<file path="config.mk">
export PLATFORM = ihp-sg13g2
export DESIGN_NAME = sdram_port_arb
export DESIGN_NICKNAME = d
export VERILOG_FILES = /design/src/rtl/sdram_port_arb.sv
export SDC_FILE = /design/constraint.sdc
export NUM_CORES = 1
export LEC_CHECK = 0
export ABC_AREA = 1
export CORE_MARGIN = 24
export CORE_UTILIZATION = 50
export CTS_CLUSTER_DIAMETER = 80
export DETAILED_ROUTE_END_ITERATION = 6
export DONT_BUFFER_PORTS = 1
export PLACE_DENSITY = 0.68
export RECOVER_POWER = 100
export SYNTH_ARGS = -nofsm -noshare
export SYNTH_HDL_FRONTEND = slang
export SYNTH_SLANG_ARGS = --single-unit
</file>
<file path="constraint.sdc">
create_clock -name sys_clk -period 1.6 [get_ports sys_clk]
set_clock_uncertainty 0.2 [all_clocks]
set_input_delay 0.16 -clock sys_clk [delete_from_list [all_inputs] [get_ports sys_clk]]
set_output_delay 0.16 -clock sys_clk [all_outputs]
set_load 0.01 [all_outputs]
</file>
<file path="src/rtl/sdram_port_arb.sv">
// rtl/sdram_port_arb.sv - two-client round-robin arbiter in front of an SDRAM burst controller
//
// Ports:
//   sys_clk, sys_rst_n              clock, asynchronous active-low reset
//   cN_req/we/addr/len/wdata        client N (0,1) burst request; we/addr/len latched at grant
//   cN_gnt                          client N owns the port (GRANT, XFER, DONE)
//   cN_wnext                        current write word consumed, present the next one
//   cN_rdata/cN_rvalid              registered read word and its strobe
//   cN_done/cN_err                  one-cycle completion pulse; err marks a watchdog abort
//   sdram_wr_*/sdram_rd_*           burst request, start address and length per direction
//   sdram_din/sdram_dout            write data out / read data in
//   sdram_wr_ack/sdram_rd_ack       one pulse per word transferred
module sdram_port_arb #(
  parameter int ADDR_W = 24,
  parameter int LEN_W  = 9,
  parameter int TMO    = 255
) (
  input  logic              sys_clk,
  input  logic              sys_rst_n,
  input  logic              c0_req,
  input  logic              c0_we,
  input  logic [ADDR_W-1:0] c0_addr,
  input  logic [LEN_W-1:0]  c0_len,
  input  logic [15:0]       c0_wdata,
  output logic              c0_gnt,
  output logic              c0_wnext,
  output logic [15:0]       c0_rdata,
  output logic              c0_rvalid,
  output logic              c0_done,
  output logic              c0_err,
  input  logic              c1_req,
  input  logic              c1_we,
  input  logic [ADDR_W-1:0] c1_addr,
  input  logic [LEN_W-1:0]  c1_len,
  input  logic [15:0]       c1_wdata,
  output logic              c1_gnt,
  output logic              c1_wnext,
  output logic [15:0]       c1_rdata,
  output logic              c1_rvalid,
  output logic              c1_done,
  output logic              c1_err,
  output logic              sdram_wr_req,
  output logic              sdram_rd_req,
  output logic [ADDR_W-1:0] sdram_wr_addr,
  output logic [ADDR_W-1:0] sdram_rd_addr,
  output logic [LEN_W-1:0]  sdram_wr_burst,
  output logic [LEN_W-1:0]  sdram_rd_burst,
  output logic [15:0]       sdram_din,
  input  logic [15:0]       sdram_dout,
  input  logic              sdram_wr_ack,
  input  logic              sdram_rd_ack
);

  localparam int WD_W = (TMO < 2) ? 1 : $clog2(TMO + 1);

  typedef enum logic [1:0] {IDLE, GRANT, XFER, DONE} state_t;

  state_t            state, state_nx;
  logic              sel;       // client currently owning the port
  logic              last_gnt;  // client granted most recently; reset value 1 lets client 0 win first tie
  logic              pick;
  logic              we_q;
  logic [ADDR_W-1:0] addr_q;
  logic [LEN_W-1:0]  len_q;
  logic [LEN_W-1:0]  ack_cnt;
  logic [WD_W-1:0]   wd_cnt;
  logic              err_q;
  logic              rvalid_q;
  logic [15:0]       rdata_q;
  logic              ack;
  logic              last_ack;
  logic              wd_expire;

  assign pick      = (c0_req && c1_req) ? ~last_gnt : c1_req;
  // only the ack of the direction being transferred counts
  assign ack       = we_q ? sdram_wr_ack : sdram_rd_ack;
  assign last_ack  = ack && ((ack_cnt + LEN_W'(1)) == len_q);
  // wd_cnt holds the number of ack-less XFER cycles already elapsed
  assign wd_expire = !ack && (wd_cnt == WD_W'(TMO - 1));

  assign sdram_din = sel ? c1_wdata : c0_wdata;
  assign c0_rdata  = rdata_q;
  assign c1_rdata  = rdata_q;

  always_ff @(posedge sys_clk or negedge sys_rst_n) begin
    if (!sys_rst_n) state <= IDLE;
    else            state <= state_nx;
  end

  always_comb begin
    state_nx     = state;
    c0_gnt       = 1'b0;
    c1_gnt       = 1'b0;
    c0_wnext     = 1'b0;
    c1_wnext     = 1'b0;
    c0_done      = 1'b0;
    c1_done      = 1'b0;
    c0_err       = 1'b0;
    c1_err       = 1'b0;
    sdram_wr_req = 1'b0;
    sdram_rd_req = 1'b0;
    c0_rvalid    = rvalid_q && !sel;
    c1_rvalid    = rvalid_q && sel;
    if (state != IDLE) begin
      c0_gnt = !sel;
      c1_gnt = sel;
    end
    case (state)
      IDLE: begin
        if (c0_req || c1_req) state_nx = GRANT;
      end
      GRANT: begin
        state_nx = (len_q == '0) ? DONE : XFER;
      end
      XFER: begin
        sdram_wr_req = we_q;
        sdram_rd_req = !we_q;
        c0_wnext     = we_q && sdram_wr_ack && !sel;
        c1_wnext     = we_q && sdram_wr_ack && sel;
        if (last_ack || wd_expire) state_nx = DONE;
      end
      DONE: begin
        c0_done  = !sel;
        c1_done  = sel;
        c0_err   = err_q && !sel;
        c1_err   = err_q && sel;
        state_nx = IDLE;
      end
      default: state_nx = IDLE;
    endcase
  end

  always_ff @(posedge sys_clk or negedge sys_rst_n) begin
    if (!sys_rst_n) begin
      sel            <= 1'b0;
      last_gnt       <= 1'b1;
      we_q           <= 1'b0;
      addr_q         <= '0;
      len_q          <= '0;
      ack_cnt        <= '0;
      wd_cnt         <= '0;
      err_q          <= 1'b0;
      rvalid_q       <= 1'b0;
      rdata_q        <= '0;
      sdram_wr_addr  <= '0;
      sdram_rd_addr  <= '0;
      sdram_wr_burst <= '0;
      sdram_rd_burst <= '0;
    end else begin
      rvalid_q <= 1'b0;
      case (state)
        IDLE: begin
          if (c0_req || c1_req) begin
            sel      <= pick;
            last_gnt <= pick;
            we_q     <= pick ? c1_we   : c0_we;
            addr_q   <= pick ? c1_addr : c0_addr;
            len_q    <= pick ? c1_len  : c0_len;
            err_q    <= 1'b0;
          end
        end
        GRANT: begin
          ack_cnt <= '0;
          wd_cnt  <= '0;
          if (we_q) begin
            sdram_wr_addr  <= addr_q;
            sdram_wr_burst <= len_q;
          end else begin
            sdram_rd_addr  <= addr_q;
            sdram_rd_burst <= len_q;
          end
        end
        XFER: begin
          if (ack) begin
            ack_cnt <= ack_cnt + LEN_W'(1);
            wd_cnt  <= '0;
          end else if (wd_expire) begin
            err_q   <= 1'b1;
          end else begin
            wd_cnt  <= wd_cnt + WD_W'(1);
          end
          if (!we_q && sdram_rd_ack) begin
            rvalid_q <= 1'b1;
            rdata_q  <= sdram_dout;
          end
        end
        default: ;
      endcase
    end
  end

endmodule

</file>
Yosys cells after proc, flatten, opt, wreduce, memory -nomap -nowiden
Index checks and enable logic that the tools add are counted.

word-level totals
  input bits = 122
  register bits after elaboration = 139
  word-level logic and storage cells = 90
  output and inout port bits = 126

operators by class
  mux-type cells = 31
  equal/unequal tests = 11
  reductions and logical operators = 29
  add/subtract/negate cells = 2
  bitwise operators = 2

operators with widths
  cell                   count
  $mux W24               1
  $mux W1                19
  $mux W9                2
  $pmux W9 S2            1
  $mux W16               1
  $mux W8                2
  $pmux W8 S2            1
  $reduce_and A2 Y1      7
  $logic_and A1 B1 Y1    11
  $ne A2 B2 Y1 const B   5
  $add A9 B1 Y9 const B  1
  $eq A9 B9 Y1           1
  $logic_not A9 Y1       1
  $add A8 B1 Y8 const B  1
  $eq A8 B8 Y1 const B   1
  $pmux W2 S4            1
  $reduce_bool A2 Y1     3
  $eq A2 B2 Y1 const B   2
  $mux W2                2
  $reduce_and A4 Y1      1
  $logic_not A1 Y1       3
  $ne A3 B3 Y1 const B   1
  $eq A2 B1 Y1 const B   1
  $logic_not A2 Y1       1
  3 further kinds        5

Logic depth before layout (Yosys ltp)
Gate-level depths: netlist of run 1.

  word-level depth = 6
  gate-level depth with buffers = 13
  mapped depth without buffers = 12

Least setup slack after synthesis of run 1
Ideal clock, no wire load.

  kind = flip-flop to flip-flop
  from = register ack_cnt[0]
  to = register state[0]
  required time = 1.279 ns
  path buffers = 1
  setup slack = 0.214 ns
  period minus slack after synthesis = 1.386 ns
  data arrival time = 1.065 ns
  stages on the path, launching flop included = 10
  path through = dfrbpq_1 -> buf_16 -> nand2_2 -> nor3_2 -> nand3_1 -> nor2b_2 -> xnor2_1 -> xnor2_1 -> nand3_1 -> a21oi_2

between the ends
  word-level cells in the longest chain between the ends = 6

RTL lines
  what                                RTL line  RTL
  start: declaration                  65        logic [LEN_W-1:0] ack_cnt;
  start signal: assignment            175       ack_cnt <= ack_cnt + LEN_W'(1);
  $add A9 B1 Y9                       77        assign last_ack = ack && ((ack_cnt + LEN_W'(1)) == len_q);
  $eq A9 B9 Y1                        77
  $logic_and A1 B1 Y1                 77
  $logic_or A1 B1 Y1                  120       if (last_ack || wd_expire) state_nx = DONE;
  $ne A2 B2 Y1 (no source line)       -
  $reduce_and A2 Y1 (no source line)  -
  end signal: assignment              87        else state <= state_nx;
  end: declaration                    58        state_t state, state_nx;

No other way between the ends.
A chain may end at the register's enable or synchronous reset.

Worst setup path in the final report of run 1
  from = register ack_cnt[1]
  to = register state[0]

The elaborated chain is that of the path after synthesis.

==> results of run 1 <==
## final cells by class
type	instances	area (µm²)	area share [%]
sequential	139	6811	46.67
inverter	85	466.3	3.195
clock inverter	11	59.88	0.4103
timing repair buffer	150	1963	13.45
clock buffer	49	1504	10.31
multi-input combinational	403	3788	25.96
## synth_stat cells (2+ instances only)
cell and number:
a21oi_1 4, a22oi_1 21, and2_1 3, buf_1 40
buf_16 2, buf_2 5, dfrbpq_1 139, inv_1 84
mux2_1 32, nand2_1 158, nand2_2 2, nand2b_1 3
nand3_1 29, nand4_1 4, nor2_1 17, nor2_2 4
nor2b_1 2, nor2b_2 2, nor3_1 7, nor4_1 4
o21ai_1 100, xnor2_1 8
## critical path, delay by kind of cell (launching register included)
family	cells	cell delay [ns]
AND/OR/NAND/NOR	9	0.92
AO/OA/AOI/OAI	1	0.07
flip-flops	1	0.22
## worst max path at each step
| stage | from | end | slack [ns] |
|---|---|---|---|
| after floorplan | ack_cnt[0] | state[0] | 0.21 |
| after CTS | state[1] | c1_wnext | -0.04 |
| after detailed placement | ack_cnt[1] | state[0] | 0.08 |
| final | ack_cnt[1] | state[0] | 0.08 |
| after global placement | state[0] | sdram_rd_addr[7] | 0.17 |
| after global routing | ack_cnt[1] | state[0] | -0.01 |
## per-layer routing
| layer | vias up | share of wire, % | GRT usage, % |
|---|---|---|---|
| Metal5 | - | 0 | 0 |
| Metal4 | 0 | 3.7 | 0.08987 |
| Metal3 | 172 | 39 | 13.60 |
| Metal2 | 2592 | 57 | 26.90 |
| Metal1 | 2610 | - | - |
## flip-flops by register name, summed over array words and instances, names as in the netlist, 2 cells and up
| name | flops |
|---|---|
| sdram_wr_addr | 24 |
| ack_cnt | 9 |
| c0_rdata | 16 |
| wd_cnt | 8 |
| sdram_rd_burst | 9 |
| sdram_rd_addr | 24 |
| len_q | 9 |
| sdram_wr_burst | 9 |
| addr_q | 24 |
| state | 2 |
## power groups by stage
stage | clock [mW] | combinational, mW | sequential (mW)
CTS | 4.27 | 2.73 | 7.76
finish | 4.24 | 2.80 | 7.74
floorplan | 0 | 2.14 | 7.31
global placement | 0 | 2.46 | 7.76
global route | 4.44 | 3.14 | 7.88
detailed placement | 0 | 2.56 | 7.77
## cell families (layout without fill, tap and decap cells)
| family | Yosys count | in the layout |
|---|---|---|
| and+or+nand+nor | 236 | 236 |
| DFF | 139 | 139 |
| buffers and inverters | 133 | 295 |
| AOI/OAI and AO/OA | 127 | 127 |
| muxes | 32 | 32 |
| xor gates and xnor gates | 8 | 8 |
## repair_timing
action / CTS / global route
endpoints found under the setup margin: 2 / 12
pin swaps: 0 / 3
setup buffers: 0 / 4
endpoints found under the hold margin: 196 / 139
resized for setup: 0 / 12
==> results.py, run 1 <==
metrics = {
    "place": {
        "place_inst": 682,
        "place.gp.congestion": 0.5800,
        "post_dp_cell_area_um2": 11470,
        "pre_cts_ws_ns": 0.08491,
        "post-dp-hpwl_mm": 21.02,
        "portBuffers": 0,
    },
    "floorplanning": {
        "row_count": 39,
        "fp.dieH_um": 199.5,
        "die_w_um": 199.5,
        "dieArea_um2": 39790,
        "initial_core_util_pct": 51.48,
        "n_tap_cell": 0,
        "core-area_um2": 22290,
        "io_pins": 248,
    },
    "power": {
        "p_total_mw": 14.79,
        "p_int_mw": 10.86,
        "seqPwrFrac_pct": 52.4,
        "cellPowerDensity_nw_per_um2": 1013,
        "clkPwrFrac_pct": 28.7,
        "swShare_pct": 26.58,
        "pwr-share-comb_pct": 18.9,
        "power_switching_mw": 3.931,
        "p_leak_nw": 612.1,
        "vdd_drop_max_mv": 23.86,
    },
    "cts": {
        "hold_buffers": 91,
        "clk_pin_slew_ns": 0.03,
        "cts_buffer_depth": 3,
        "cts_max_level": 5,
        "cts_tree": "built",
        "clk_latency_ns": 0.37,
        "cts.sinks": 139,
        "numCtsBuffers": 49,
        "root_buffer": "buf_8",
    },
    "worst_setup_path": {
        "arrival_ns": 1.57,
        "crit_type": "flip-flop to flip-flop",
        "worst-r2r-setup-slack_ns": 0.08,
        "r2r.worst_path.cells": 10,
        "slowest_delay_ns": 0.22,
        "cp-end-kind": "flip-flop",
        "cp_slowest_cell": "dfrbpq_2",
        "cp.required_ns": 1.64,
        "rr_startpoint": "ack_cnt[1]",
        "cp-start-kind": "flip-flop",
        "path_max_fanout": 6,
        "r2r_end": "state[0]",
        "crit_chain": "nand2_2, nor3_2, nand3_1, nor2b_2, nand2_1, nand2_1, nand3_1, nand2_1, nand3_1, a21oi_2",
    },
    "cells_and_area": {
        "final_cell_mix": "158 x nand2_1, 138 x dfrbpq_1, 100 x o21ai_1",
        "n_fill_cell": 1010,
        "antenna_cells": 0,
        "final_cell_area_um2": 14590,
        "fin_util_pct": 65.47,
        "drive_gt1_share_pct": 10.04,
        "final_nets": 950,
        "finalNonFillerCells": 837,
        "synthToLayoutAreaGrowth_pct": 27.18,
        "mostFrequentLayoutCell": "nand2_1",
    },
    "synthesis": {
        "synth_area_leaders": "dfrbpq_1 59%, nand2_1 10%, o21ai_1 7.9%",
        "yosysSeqAreaShare_pct": 59.35,
        "synth_top_area_share_pct": 59.35,
        "synthXorXnorAreaFrac_pct": 1.012,
        "synth_ff_type": "dfrbpq_1",
        "synth_area_um2": 11470,
        "synth-simple-area-share_pct": 16.24,
        "ys_ff_latch": 139,
        "synth.distinct_cells": 27,
        "ys_warn_count": 1,
        "synthCells": 675,
        "syn_area_per_cell_um2": 17.00,
        "synth_compound_area_share_pct": 10.45,
        "syn-num-nets": 797,
        "synth_comb_area_leader": "simple AND/OR/NAND/NOR gates",
        "synth_top_area_cell": "dfrbpq_1",
        "muxShareOfSynthArea_pct": 5.060,
    },
    "status": {
        "failed_checks": "negative hold slack, max-fanout violations",
        "outcome": "finished with violations",
    },
    "timing": {
        "layout_setup_ws_ns": 0.07919,
        "setup_tns_ns": 0,
        "finalSetupViolations": 0,
        "fin_crit_sh_pct": 95.05,
        "fin_crit_ns": 1.521,
        "tightest_slew_ns": 0.2799,
        "maxSlewViolCount": 0,
        "final-hold-violation-count": 139,
        "max-slew-margin-rel_pct": 88.84,
        "drv_fanout": 1,
        "fmax_mhz": 657.5,
        "timing.hold.ws_ns": -0.2972,
    },
    "route": {
        "antenna_left": 0,
        "drt_iter0_markers": 407,
        "wl_metal2_mm": 16.79,
        "dr_total_vias": 5374,
        "wl_metal3_mm": 11.41,
        "wl_metal4_mm": 1.081,
        "via_per_inst": 6.421,
        "wl_per_cell_um": 34.98,
        "dr.pass1.iters": 4,
        "drc": 0,
        "totalWireLength_mm": 29.28,
    },
    "flow_run": {
        "maxCapViolations": 0,
    },
    "grt": {
        "grt_max_degree": 140,
        "grt_pass1_wl_mm": 42.32,
        "grt_pass1_vias": 5257,
        "antenna_found_initial": 0,
        "grt_use_total_pct": 9.777,
        "grt-ovfl-total": 0,
    },
    "worst_hold_path": {
        "min_path_type": "input port to asynchronous set/reset pin",
    },
}
(Power assumes the default switching activity.)
==> inputs of run 2 (changes only) <==
CORE_MARGIN = 30   (was 24)
==> run 2 against run 1 <==
  * The flow still finishes with violations (negative hold slack, max-fanout violations)
  * Routed wire length grew 4.7%
  * Critical path depth fell by 3
  * Core utilization decreased by 1.5 points
==> results.py, run 2 (synthesis gave the netlist of run 1 again) <==
metrics = {
    "status": {
        "outcome": "finished with violations",
        "failed_checks": "negative hold slack, max-fanout violations",
    },
    "route": {
        "totalWireLength_mm": 30.65,
        "via_per_inst": 6.416,
        "dr_total_vias": 5370,
        "antenna_left": 0,
        "drc": 0,
        "dr.pass1.iters": 5,
        "wl_per_cell_um": 36.62,
        "drt_iter0_markers": 293,
    },
    "worst_setup_path": {
        "arrival_ns": 1.58,
        "worst-r2r-setup-slack_ns": 0.06,
        "cp-start-kind": "flip-flop",
        "crit_start": "state[1]",
        "cp-end-kind": "flip-flop",
        "r2r.worst_path.cells": 7,
        "r2r_end": "addr_q[20]",
        "endpoint": "addr_q[20]",
        "rr_startpoint": "state[1]",
        "cp.required_ns": 1.64,
        "path_max_fanout": 7,
        "crit_type": "flip-flop to flip-flop",
    },
    "place": {
        "pre_cts_ws_ns": 0.09198,
        "post_dp_cell_area_um2": 11510,
        "place.gp.congestion": 0.5651,
        "post-dp-hpwl_mm": 22.52,
        "portBuffers": 0,
    },
    "timing": {
        "maxSlewViolCount": 0,
        "final-hold-violation-count": 139,
        "timing.hold.ws_ns": -0.2935,
        "drv_fanout": 1,
        "fin_crit_sh_pct": 96.30,
        "finalSetupViolations": 0,
        "max-slew-margin-rel_pct": 90.90,
        "fmax_mhz": 649.0,
        "layout_setup_ws_ns": 0.05918,
        "fin_crit_ns": 1.541,
        "rsz0062_at_grt": "true",
        "tightest_slew_ns": 0.2281,
    },
    "floorplanning": {
        "fp.dieH_um": 211.5,
        "initial_core_util_pct": 50.19,
        "row_count": 40,
        "die_w_um": 211.5,
        "n_tap_cell": 0,
        "io_pins": 248,
        "dieArea_um2": 44730,
        "core-area_um2": 22860,
    },
    "cells_and_area": {
        "drive_gt1_share_pct": 10.51,
        "final_cell_mix": "158 x nand2_1, 137 x dfrbpq_1, 100 x o21ai_1",
        "final_cell_area_um2": 14610,
        "mostFrequentLayoutCell": "nand2_1",
        "antenna_cells": 0,
        "largestRegisters": "addr_q: 24 flops, sdram_rd_addr: 24 flops, sdram_wr_addr: 24 flops",
        "n_fill_cell": 1053,
        "final_nets": 950,
        "synthToLayoutAreaGrowth_pct": 27.36,
    },
    "worst_hold_path": {
        "min_path_type": "input port to asynchronous set/reset pin",
    },
    "grt": {
        "grt-ovfl-total": 0,
        "grt_pass1_vias": 5295,
        "antenna_found_initial": 0,
        "grt_use_total_pct": 8.957,
        "grt_max_degree": 140,
        "grt_pass1_wl_mm": 44.00,
    },
    "cts": {
        "cts_max_level": 5,
        "cts_tree": "built",
        "clk_latency_ns": 0.37,
        "clk_pin_slew_ns": 0.03,
        "numCtsBuffers": 49,
        "cts_buffer_depth": 3,
        "root_buffer": "buf_8",
        "cts.sinks": 139,
    },
    "power": {
        "cellPowerDensity_nw_per_um2": 1023,
        "p_leak_nw": 646.5,
        "vdd_drop_max_mv": 22.96,
    },
    "flow_run": {
        "maxCapViolations": 0,
    },
}
==> run 2: what timing repair did <==
action | 4_1_cts | 5_1_grt
hold endpoints to repair | 191 | 125
setup endpoints to repair | 3 | 9
pin swaps | 0 | 2
hold buffers | 89 | 1
resized for setup | 5 | 11
setup buffers | 0 | 2
==> run 2: cell type report <==
cell class                 instances  area (µm²)  area share (%)
timing repair buffer             150        1981           13.56
clock buffer                      49        1504           10.29
sequential                       139        6813           46.62
clock inverter                    11       59.88          0.4097
inverter                          85       466.3           3.191
multi-input combinational        403        3788           25.92
==> run 2: metal layers <==
metal | GRT usage, % | part of all wire, % | wire length, µm | vias up
Metal1 | - | - | - | 2623
Metal2 | 24.26 | 57 | 17430 | 2548
Metal3 | 12.51 | 38 | 11770 | 199
Metal4 | 0.4106 | 4.7 | 1452 | 0
Metal5 | 0 | 0 | 0 | -
==> run 2: through the flow <==
step                utilization, %  total power [mW]  cells  setup TNS (ns)
floorplan                        -             9.444    675               0
global placement             50.33             10.31    685               0
detailed placement           50.33             10.43    685               0
CTS                          63.63             14.92    834               0
global route                 63.92             15.62    837        -0.02999
finish                       63.92             14.95    837               0
==> run 2: power breakdown <==
part | switching (mW) | internal, mW
Sequential | 1.04 | 6.71
Clock | 1.26 | 2.98
Combinational | 1.70 | 1.26
==> run 2: how the worst min path moves through the flow <==
| stage | to | slack, ns | cells after the start |
|---|---|---|---|
| finish | c0_rdata[8] | -0.29 | 0 |
| CTS | c0_rdata[10] | -0.26 | 0 |
| detailed placement | addr_q[21] | 0.08 | 2 |
| floorplan | ack_cnt[0] | 0.06 | 0 |
| global route | c0_rdata[8] | -0.24 | 0 |
| global placement | addr_q[13] | 0.08 | 2 |
==> run 2: worst max-delay path, stage by stage, from the launching register on <==
cell and delay [ns]:
dfrbpq_1 0.21, nor2_2 0.09, o21ai_1 0.09, nor2_2 0.13, inv_2 0.11, buf_4 0.12, o21ai_1 0.08, dlygate4sd3_1 0.38
